==> src/rtl/systolic_operand_loader_if.sv <==
// Buffer write port for the systolic operand loader: valid/ready with A/B select.
interface systolic_operand_loader_if #(
    parameter int unsigned DATA_W = 16,
    parameter int unsigned ADDR_W = 5
);
    logic              wr_valid;
    logic              wr_ready;
    logic              wr_sel;
    logic [ADDR_W-1:0] wr_addr;
    logic [DATA_W-1:0] wr_data;

    modport master (
        output wr_valid,
        output wr_sel,
        output wr_addr,
        output wr_data,
        input  wr_ready
    );

    modport slave (
        input  wr_valid,
        input  wr_sel,
        input  wr_addr,
        input  wr_data,
        output wr_ready
    );
endinterface

==> src/rtl/systolic_operand_loader.sv <==
// Upstream feeder for the systolic array: buffers A/B vectors, then sequences one
// array pass (clear, enable until the array's sticky ready, done) with a watchdog.
module systolic_operand_loader #(
    parameter  int unsigned DATA_W  = 16,
    parameter  int unsigned MAX_N   = 32,
    parameter  int unsigned TMO_CYC = 72,
    localparam int unsigned N_W     = $clog2(MAX_N + 1),
    localparam int unsigned WD_W    = $clog2(TMO_CYC + 1)
) (
    input  logic                           clk,
    input  logic                           reset,
    input  logic [N_W-1:0]                 matrix_N,
    input  logic                           start,
    systolic_operand_loader_if.slave       wr,
    output logic [MAX_N-1:0][DATA_W-1:0]   arr_a,
    output logic [MAX_N-1:0][DATA_W-1:0]   arr_b,
    output logic                           arr_en,
    output logic                           arr_clr,
    input  logic                           arr_ready,
    output logic                           busy,
    output logic                           done,
    output logic                           err
);

    localparam logic [2:0] S_IDLE  = 3'd0;
    localparam logic [2:0] S_CLEAR = 3'd1;
    localparam logic [2:0] S_RUN   = 3'd2;
    localparam logic [2:0] S_DONE  = 3'd3;
    localparam logic [2:0] S_ERR   = 3'd4;

    logic [2:0]                  state, state_next;
    logic [WD_W-1:0]             wdog, wdog_next;
    logic [N_W-1:0]              n_lat, n_next;
    logic [MAX_N-1:0][DATA_W-1:0] buf_a, buf_b, a_next, b_next;
    logic [MAX_N-1:0][DATA_W-1:0] arr_a_next, arr_b_next;
    logic                        wr_ready_q;
    logic                        wr_fire;
    logic                        n_legal;
    logic                        start_bad;

    assign wr.wr_ready = wr_ready_q;

    // Next state, watchdog, latched size and buffer contents
    always_comb begin
        state_next = state;
        wdog_next  = wdog;
        n_next     = n_lat;
        a_next     = buf_a;
        b_next     = buf_b;
        wr_fire    = wr.wr_valid && (state == S_IDLE);
        n_legal    = (matrix_N != '0) && (matrix_N <= N_W'(MAX_N));
        start_bad  = (state == S_IDLE) && start && !n_legal;

        // A write on the start edge commits before the pass begins
        if (wr_fire) begin
            if (wr.wr_sel) begin
                b_next[wr.wr_addr] = wr.wr_data;
            end else begin
                a_next[wr.wr_addr] = wr.wr_data;
            end
        end

        case (state)
            S_IDLE: begin
                if (start && n_legal) begin
                    n_next     = matrix_N;
                    state_next = S_CLEAR;
                end
            end
            S_CLEAR: begin
                wdog_next  = '0;
                state_next = S_RUN;
            end
            S_RUN: begin
                wdog_next = wdog + WD_W'(1);
                if (arr_ready) begin
                    state_next = S_DONE;
                end else if (wdog == WD_W'(TMO_CYC - 1)) begin
                    state_next = S_ERR;
                end
            end
            S_DONE:  state_next = S_IDLE;
            S_ERR:   state_next = S_IDLE;
            default: state_next = S_IDLE;
        endcase
    end

    // Lanes at or beyond the latched size are presented as zero
    always_comb begin
        arr_a_next = '0;
        arr_b_next = '0;
        for (int unsigned i = 0; i < MAX_N; i++) begin
            if (N_W'(i) < n_next) begin
                arr_a_next[i] = a_next[i];
                arr_b_next[i] = b_next[i];
            end
        end
    end

    always_ff @(posedge clk) begin
        if (reset) begin
            state      <= S_IDLE;
            wdog       <= '0;
            n_lat      <= '0;
            buf_a      <= '0;
            buf_b      <= '0;
            arr_a      <= '0;
            arr_b      <= '0;
            arr_en     <= 1'b0;
            arr_clr    <= 1'b0;
            busy       <= 1'b0;
            done       <= 1'b0;
            err        <= 1'b0;
            wr_ready_q <= 1'b1;
        end else begin
            state      <= state_next;
            wdog       <= wdog_next;
            n_lat      <= n_next;
            buf_a      <= a_next;
            buf_b      <= b_next;
            arr_a      <= arr_a_next;
            arr_b      <= arr_b_next;
            arr_en     <= (state_next == S_RUN);
            arr_clr    <= (state_next == S_CLEAR);
            busy       <= (state_next != S_IDLE);
            done       <= (state_next == S_DONE);
            err        <= (state_next == S_ERR) || start_bad;
            wr_ready_q <= (state_next == S_IDLE);
        end
    end

endmodule
==> src/flat_wrapper.sv <==
// flat-port wrapper written by rule: the top's interface ports become plain ports
module systolic_operand_loader_flat 
#(
    parameter  int unsigned DATA_W  = 16,
    parameter  int unsigned MAX_N   = 32,
    parameter  int unsigned TMO_CYC = 72,
    localparam int unsigned N_W     = $clog2(MAX_N + 1),
    localparam int unsigned WD_W    = $clog2(TMO_CYC + 1)
)
  (clk, reset, matrix_N, start, arr_a, arr_b, arr_en, arr_clr, arr_ready, busy, done, err, wr_wr_valid, wr_wr_sel, wr_wr_addr, wr_wr_data, wr_wr_ready);
  systolic_operand_loader_if #(.DATA_W(DATA_W)) wr_i ();
  input  logic clk;
  input  logic reset;
  input  logic [N_W-1:0] matrix_N;
  input  logic start;
  output logic [MAX_N-1:0][DATA_W-1:0] arr_a;
  output logic [MAX_N-1:0][DATA_W-1:0] arr_b;
  output logic arr_en;
  output logic arr_clr;
  input  logic arr_ready;
  output logic busy;
  output logic done;
  output logic err;
  input wire logic [$bits(wr_i.wr_valid)-1:0] wr_wr_valid;
  input wire logic [$bits(wr_i.wr_sel)-1:0] wr_wr_sel;
  input wire logic [$bits(wr_i.wr_addr)-1:0] wr_wr_addr;
  input wire logic [$bits(wr_i.wr_data)-1:0] wr_wr_data;
  output wire logic [$bits(wr_i.wr_ready)-1:0] wr_wr_ready;
  assign wr_i.wr_valid = wr_wr_valid;
  assign wr_i.wr_sel = wr_wr_sel;
  assign wr_i.wr_addr = wr_wr_addr;
  assign wr_i.wr_data = wr_wr_data;
  assign wr_wr_ready = wr_i.wr_ready;
  systolic_operand_loader #(.DATA_W(DATA_W), .MAX_N(MAX_N), .TMO_CYC(TMO_CYC)) u_core (.clk(clk), .reset(reset), .matrix_N(matrix_N), .start(start), .wr(wr_i), .arr_a(arr_a), .arr_b(arr_b), .arr_en(arr_en), .arr_clr(arr_clr), .arr_ready(arr_ready), .busy(busy), .done(done), .err(err));
endmodule
==> config.mk <==
export PLATFORM = asap7
export DESIGN_NAME = systolic_operand_loader_flat
export DESIGN_NICKNAME = d
export VERILOG_FILES = /design/src/rtl/systolic_operand_loader_if.sv /design/src/rtl/systolic_operand_loader.sv /design/src/flat_wrapper.sv
export SDC_FILE = /design/constraint.sdc
export NUM_CORES = 2
export LEC_CHECK = 0
export BUFFER_PORTS_ARGS = -buffer_cell BUFx2_ASAP7_75t_R
export CAP_MARGIN = 20
export CORE_MARGIN = 1
export CORE_UTILIZATION = 55
export CORNER = TC
export DETAILED_ROUTE_END_ITERATION = 10
export PLACE_DENSITY = 0.78
export SLEW_MARGIN = 20
export SYNTH_ARGS = -nofsm -noshare
export SYNTH_HDL_FRONTEND = slang
export SYNTH_SLANG_ARGS = --single-unit
==> constraint.sdc <==
# times in ps, capacitances in fF
create_clock -name clk -period 662 [get_ports clk]
set_input_delay 66.2 -clock clk [delete_from_list [all_inputs] [get_ports clk]]
set_output_delay 66.2 -clock clk [all_outputs]
set_load 5 [all_outputs]
## After elaboration in Yosys (flattened, before gate mapping)

Cells that the tools add are included.

- Memory bits (writable): 0
- ROM bits: 0
- Memories: 0
- Bits in registers: 2,070
- Bits in latches: 0
- Word-level logic and storage cells: 272

- Equal/unequal tests: 7
- Shift-type cells: 0
- Reduce and logical (&&, ||, !) cells: 45
- $mul: 0
- Div/mod/pow operators: 0
- Bitwise logic cells: 32
- Order comparisons: 35
- Add/sub/neg operators: 1
- Multiplexer cells: 15

Operators by type and width:

| operator | count |
|---|---|
| $mux 512 | 4 |
| $bwmux 512 | 2 |
| $lt 5x6->1 const A | 16 |
| $demux 16 s5 | 1 |
| $reduce_or 2->1 | 32 |
| $lt 4x6->1 const A | 8 |
| $not 1->1 | 32 |
| $lt 3x6->1 const A | 4 |
| $mux 16 | 1 |
| $pmux 7 s2 | 1 |
| $lt 1x6->1 const A | 2 |
| $lt 2x6->1 const A | 2 |
| $mux 6 | 2 |
| $eq 3x2->1 const B | 3 |
| $mux 3 | 3 |
| $pmux 3 s3 | 1 |
| $add 7x1->7 const B | 1 |
| $eq 7x7->1 const B | 1 |
| $eq 3x1->1 const B | 2 |
| $le 6x6->1 const B | 1 |
| $logic_and 1x1->1 | 6 |
| $logic_not 3->1 | 2 |
| $lt 5x6->1 const B | 1 |
| $reduce_bool 6->1 | 1 |
| 6 further kinds | 6 |

## Depth between registers and ports, before layout

- Depth after elaboration: 8
- Depth in mapped cells: 10
- Mapped depth without buffers: 6

## Least setup slack after synthesis

No wires, ideal clock.

- Path type: input to register
- Start: input matrix_N[0]
- End: register u_core.arr_a[342] (netlist bit)
- Cell stages on the path: 10
- Path buffers: 4
- Data arrival time: 358.4 ps
- Setup time: 20.4 ps
- Setup slack: 283.2 ps
- Cell sequence: OR5x1 > BUFx6f > XNOR2x1 > BUFx6f > OA211x2 > OR5x1 > AO21x1 > BUFx6f > BUFx6f > NOR2x1

- Cells in the longest elaborated chain, start to end: 8
- Elaborated cells on any way between the ends: 9
- Classes of those cells: order compare: 2; mux: 2; bitwise: 1; reduce/logical: 4

RTL lines:

| item | RTL line | source |
|---|---|---|
| start: declaration | flat_wrapper.sv:14 | `input logic [N_W-1:0] matrix_N;` |
| $le 6x6->1 or $reduce_bool 6->1 (tied branches) | systolic_operand_loader.sv:51 | `n_legal = (matrix_N != '0) && (matrix_N <= N_W'(MAX_N));` |
| $logic_and 1x1->1 | systolic_operand_loader.sv:51 |  |
| $logic_and 1x1->1 | systolic_operand_loader.sv:65 | `if (start && n_legal) begin` |
| $mux 6 * | systolic_operand_loader.sv:65 |  |
| $mux 6 * | systolic_operand_loader.sv:63 | `case (state)` |
| $lt 5x6->1 * | systolic_operand_loader.sv:93 | `if (N_W'(i) < n_next) begin` |
| $not 1->1 (no source line) * | n/a |  |
| $reduce_or 2->1 (no source line) * | n/a |  |
| end signal: assignment | systolic_operand_loader.sv:121 | `arr_a <= arr_a_next;` |
| end: declaration | systolic_operand_loader.sv:15 | `output logic [MAX_N-1:0][DATA_W-1:0] arr_a,` |

Mark *: on every way between the ends. The rest lies on a longest branch, timed or not.
A chain may end at the register's enable or synchronous reset.

## Worst setup path in the final report

- Start: register u_core.state[1]
- End: register u_core.arr_b[495] (netlist bit)

- Cells in the longest elaborated chain, start to end: 5
- Elaborated cells on any way between the ends: 7
- Classes of those cells: order compare: 1; mux: 2; bitwise: 1; reduce/logical: 3

RTL lines:

| item | RTL line | source |
|---|---|---|
| start: declaration | systolic_operand_loader.sv:31 | `logic [2:0] state, state_next;` |
| start signal: assignment | systolic_operand_loader.sv:116 | `state <= state_next;` |
| $logic_not 3->1 * | systolic_operand_loader.sv:50, systolic_operand_loader.sv:63 |  |
| $mux 6 | systolic_operand_loader.sv:63 |  |
| $lt 5x6->1 | systolic_operand_loader.sv:93 |  |
| $not 1->1 (no source line) | n/a |  |
| $reduce_or 2->1 (no source line) | n/a |  |
| end signal: assignment | systolic_operand_loader.sv:122 | `arr_b <= arr_b_next;` |
| end: declaration | systolic_operand_loader.sv:16 | `output logic [MAX_N-1:0][DATA_W-1:0] arr_b,` |

Marks and branches as above.

==> results by group <==
Yosys
  – Flop and latch count out of synthesis: roughly 2.1k
  – Syn avg cell area: 0.1396 um2
  – Mapped Nets: 7750
  – Syn Std Cell Area: 1077 um2
  – Synth Instances: roughly 7.7k
  – Ys Warns: 1
  – Sequential-to-total area share from yosys stat: 56.03%
  – Synth unique cells: 34

Setup path
  – Worst-path fanout max: 63
  – Worst path required time: ~750 ps
  – Startpoint Class: register
  – Worst R2R Path Depth: 8
  – CP Class: reg -> reg
  – Critical path arrival: around 650 ps
  – Endpoint kind of the worst setup timing path: register

CTS
  – CTS Root Buffer Type: BUFx16f
  – Clock Tree Buf Depth: 3
  – CTS tree: built
  – Setup Fix Bufs, Post-CTS: 0
  – # hold bufs at CTS: 5
  – Clk Latency, worst-skew pair: about 110 ps
  – H-tree depth: 3
  – CTS buffer count: 100
  – Post_cts resized: 0
  – Clock-pin slew on the worst setup and hold paths: ~20 ps
  – Clock sink count: a little over 2k

Route
  – ANT nets after route: 0
  – Via count: 68.62k
  – WL M4: 4101 um
  – Iter 0 DRT Violations: around 2.2k
  – DR DRC count: 0
  – WL/cell: ~3 um
  – Vias per cell: roughly 7.9
  – M2 wire length: ~9100 um
  – Detailed Route WL: roughly 26000 um
  – TritonRoute pass-1 iters: 4
  – WL M3: between 10000 and 15000 um

Cells and area
  – Final instance area: ~1200 um2
  – Final Non-Filler Cells: about 8.6k
  – Fin nets: around 8.2k
  – Util after Layout: approximately three fifths
  – ANT cells: 0
  – Area Overhead vs Synth: 9.207%
  – Share of cells above drive strength 1: ~34%

Power and ir drop
  – Power Dens Cells: 6141 nW/um2
  – Power Total: roughly 7.2 mW
  – Worst IR Drop VDD: between 0.003 and 0.004 V
  – Leakage power total: around 1200 nW

Flow run
  – MaxCap Viol Count: 0

STA
  – RSZ-0062 raised after global routing: false
  – Worst clock skew: 12.20 ps
  – Least-Margin Pin Slew: 306.6 ps
  – Final hold vios: 0
  – Setup ws final: roughly 97 ps
  – Final setup fails: 0
  – Final Cycle Share: a little under nine tenths
  – Fin Setup TNS: 0 ps
  – Pins Over Slew Limit: 0
  – Fmax achieved: 1.769 GHz
  – Hold Slack: between 15 and 20 ps
  – Slew headroom: between 4 and 5%
  – Tmin final: approximately 570 ps

Place
  – Placed Area: around 1100 um2
  – Hpwl dp: approximately 17000 um
  – Dpl cells: 8443
  – RePlAce Congestion: about 0.58
  – Port Buffers: ~1.1k
  – Setup WS pre-CTS: ~110 ps

Floorplanning
  – Die area: 2140 um2
  – Cell Rows: around 160
  – Die extent in y: roughly 46 um
  – Number of I/O pins: approximately 1.1k
  – Initial Utilization: between 50 and 60%
  – Core box area: around 1900 um2
  – Die X-Extent: roughly 46 um

Global routing
  – Vias in the first global route: around 60k
  – Gr usage total: between 10 and 15%
  – Largest net degree at the start of global routing: roughly 170
  – Global route overflow: 0
  – First-pass GRT wire length: around 37000 um

Status
  – Status: finished, final reports clean

Min path
  – Min-Delay Path Depth: 3
  – Hold Path Class: in -> reg
-- cell type report --
class | count | area (um2)
Tap cell | 408 | 11.90
Sequential cell | 2070 | 603.6
Fill cell | 8757 | 770.0
Clock inverter | 28 | 3.353
Timing Repair Buffer | 1197 | 93.57
Clock buffer | 154 | 56.59
Multi-Input combinational cell | 3725 | 361.2
Inverter | 1056 | 46.23
-- flip-flops by register name, summed over array words and instances, names as in the netlist --
register            flops
u_core.buf_a          512
u_core.n_lat            6
u_core.arr_clr          1
u_core.wr.wr_ready      1
u_core.done             1
u_core.arr_a          512
u_core.busy             1
u_core.state            3
u_core.buf_b          512
u_core.wdog             7
u_core.arr_en           1
u_core.arr_b          512
u_core.err              1
-- layer usage --
metal	part of all wire, %	GRT usage, %	vias up
M1	-	-	25040
M2	35	33.09	37370
M3	46	26.92	5408
M4	16	5.817	792
M5	3.2	2.826	12
M6	0.065	0	0
M7	0	0	-
-- final timing paths --
| path | startpoint | to | slack [ps] |
|---|---|---|---|
| worst min register to register | u_core.buf_b[344] | u_core.arr_b[344] | 57 |
| worst min-delay path | matrix_N[0] | u_core.n_lat[0] | 20 |
| worst max-delay path | u_core.state[1] | u_core.arr_b[495] | 97 |
| worst max register to register | u_core.state[1] | u_core.arr_b[495] | 97 |
-- placed cells by master (no fill, tap or decap), types with 2 or more instances in the layout --
master and n:
AOI21x1 9, INVx5 4, INVx1 1055, BUFx16f 10
AND2x2 338, AO221x1 2, OR2x2 4, INVx3 14
BUFx10 21, OA211x2 1036, OA21x2 42, XNOR2x1 2
INVx8 2, BUFx24 116, AO21x2 7, AND3x1 182
OR4x1 16, AO21x1 428, OR5x1 3, OR3x1 9
NOR2x1 906, NOR3x1 32, NAND3x1 2, INVx6 5
AO22x1 4, DFFHQNx1 2070, NOR2x2 3, BUFx6f 28
BUFx3 108, AND4x1 11, NAND2x1 681, BUFx4f 10
BUFx2 1057
-- worst max-delay path, cell delays in order (launching register included) --
cell      delay (ps)
DFFHQNx1          80
AND4x1            41
BUFx3             40
AND5x1            56
OA21x2            79
NAND2x1           41
NAND2x1           44
BUFx3             75
AND3x1            50
-- cells in the mapped netlist --
cell type / number / share of area (%)
OR2x2: 4 / 0.032
AO22x2: 1 / 0.014
AND5x1: 1 / 0.011
OA21x2: 42 / 0.40
OA31x2: 1 / 0.020
DFFHQNx1: 2070 / 56
NAND3x1: 2 / 0.030
BUFx4f: 6 / 0.065
OA222x2: 1 / 0.016
AO221x1: 2 / 0.027
NAND2x1: 681 / 5.5
AND2x4: 1 / 0.014
AND3x1: 182 / 1.5
AO21x1: 435 / 3.5
AND2x2: 338 / 2.7
INVx1: 1056 / 4.3
OA22x2: 1 / 0.014
OR5x1: 3 / 0.032
XOR2x2: 1 / 0.015
BUFx12f: 4 / 0.097
OR3x1: 9 / 0.073
AOI21x1: 9 / 0.097
OR4x1: 16 / 0.15
AO22x1: 4 / 0.049
OA211x2: 1036 / 11
XNOR2x1: 2 / 0.032
OAI21x1: 1 / 0.011
BUFx2: 800 / 5.4
AND4x1: 11 / 0.10
NOR2x1: 906 / 7.4
NOR3x1: 32 / 0.48
NOR2x2: 3 / 0.041
BUFx6f: 24 / 0.32
BUFx3: 32 / 0.26
-- cells by family after synthesis --
logic type / share of synthesized area, %
xor+xnor: 0.04737
buf+inv: 10.45
compound gates: 15.40
simple gates: 18.08
flops: 56.03
-- power breakdown --
group	switching, mW	total (mW)	internal [mW]
Combinational	0.208	0.267	0.0585
Sequential	0.00753	3.74	3.73
Clock	1.28	3.22	1.94
Total	1.50	7.22	5.72
Note: power is estimated with default switching activity, not from simulation.
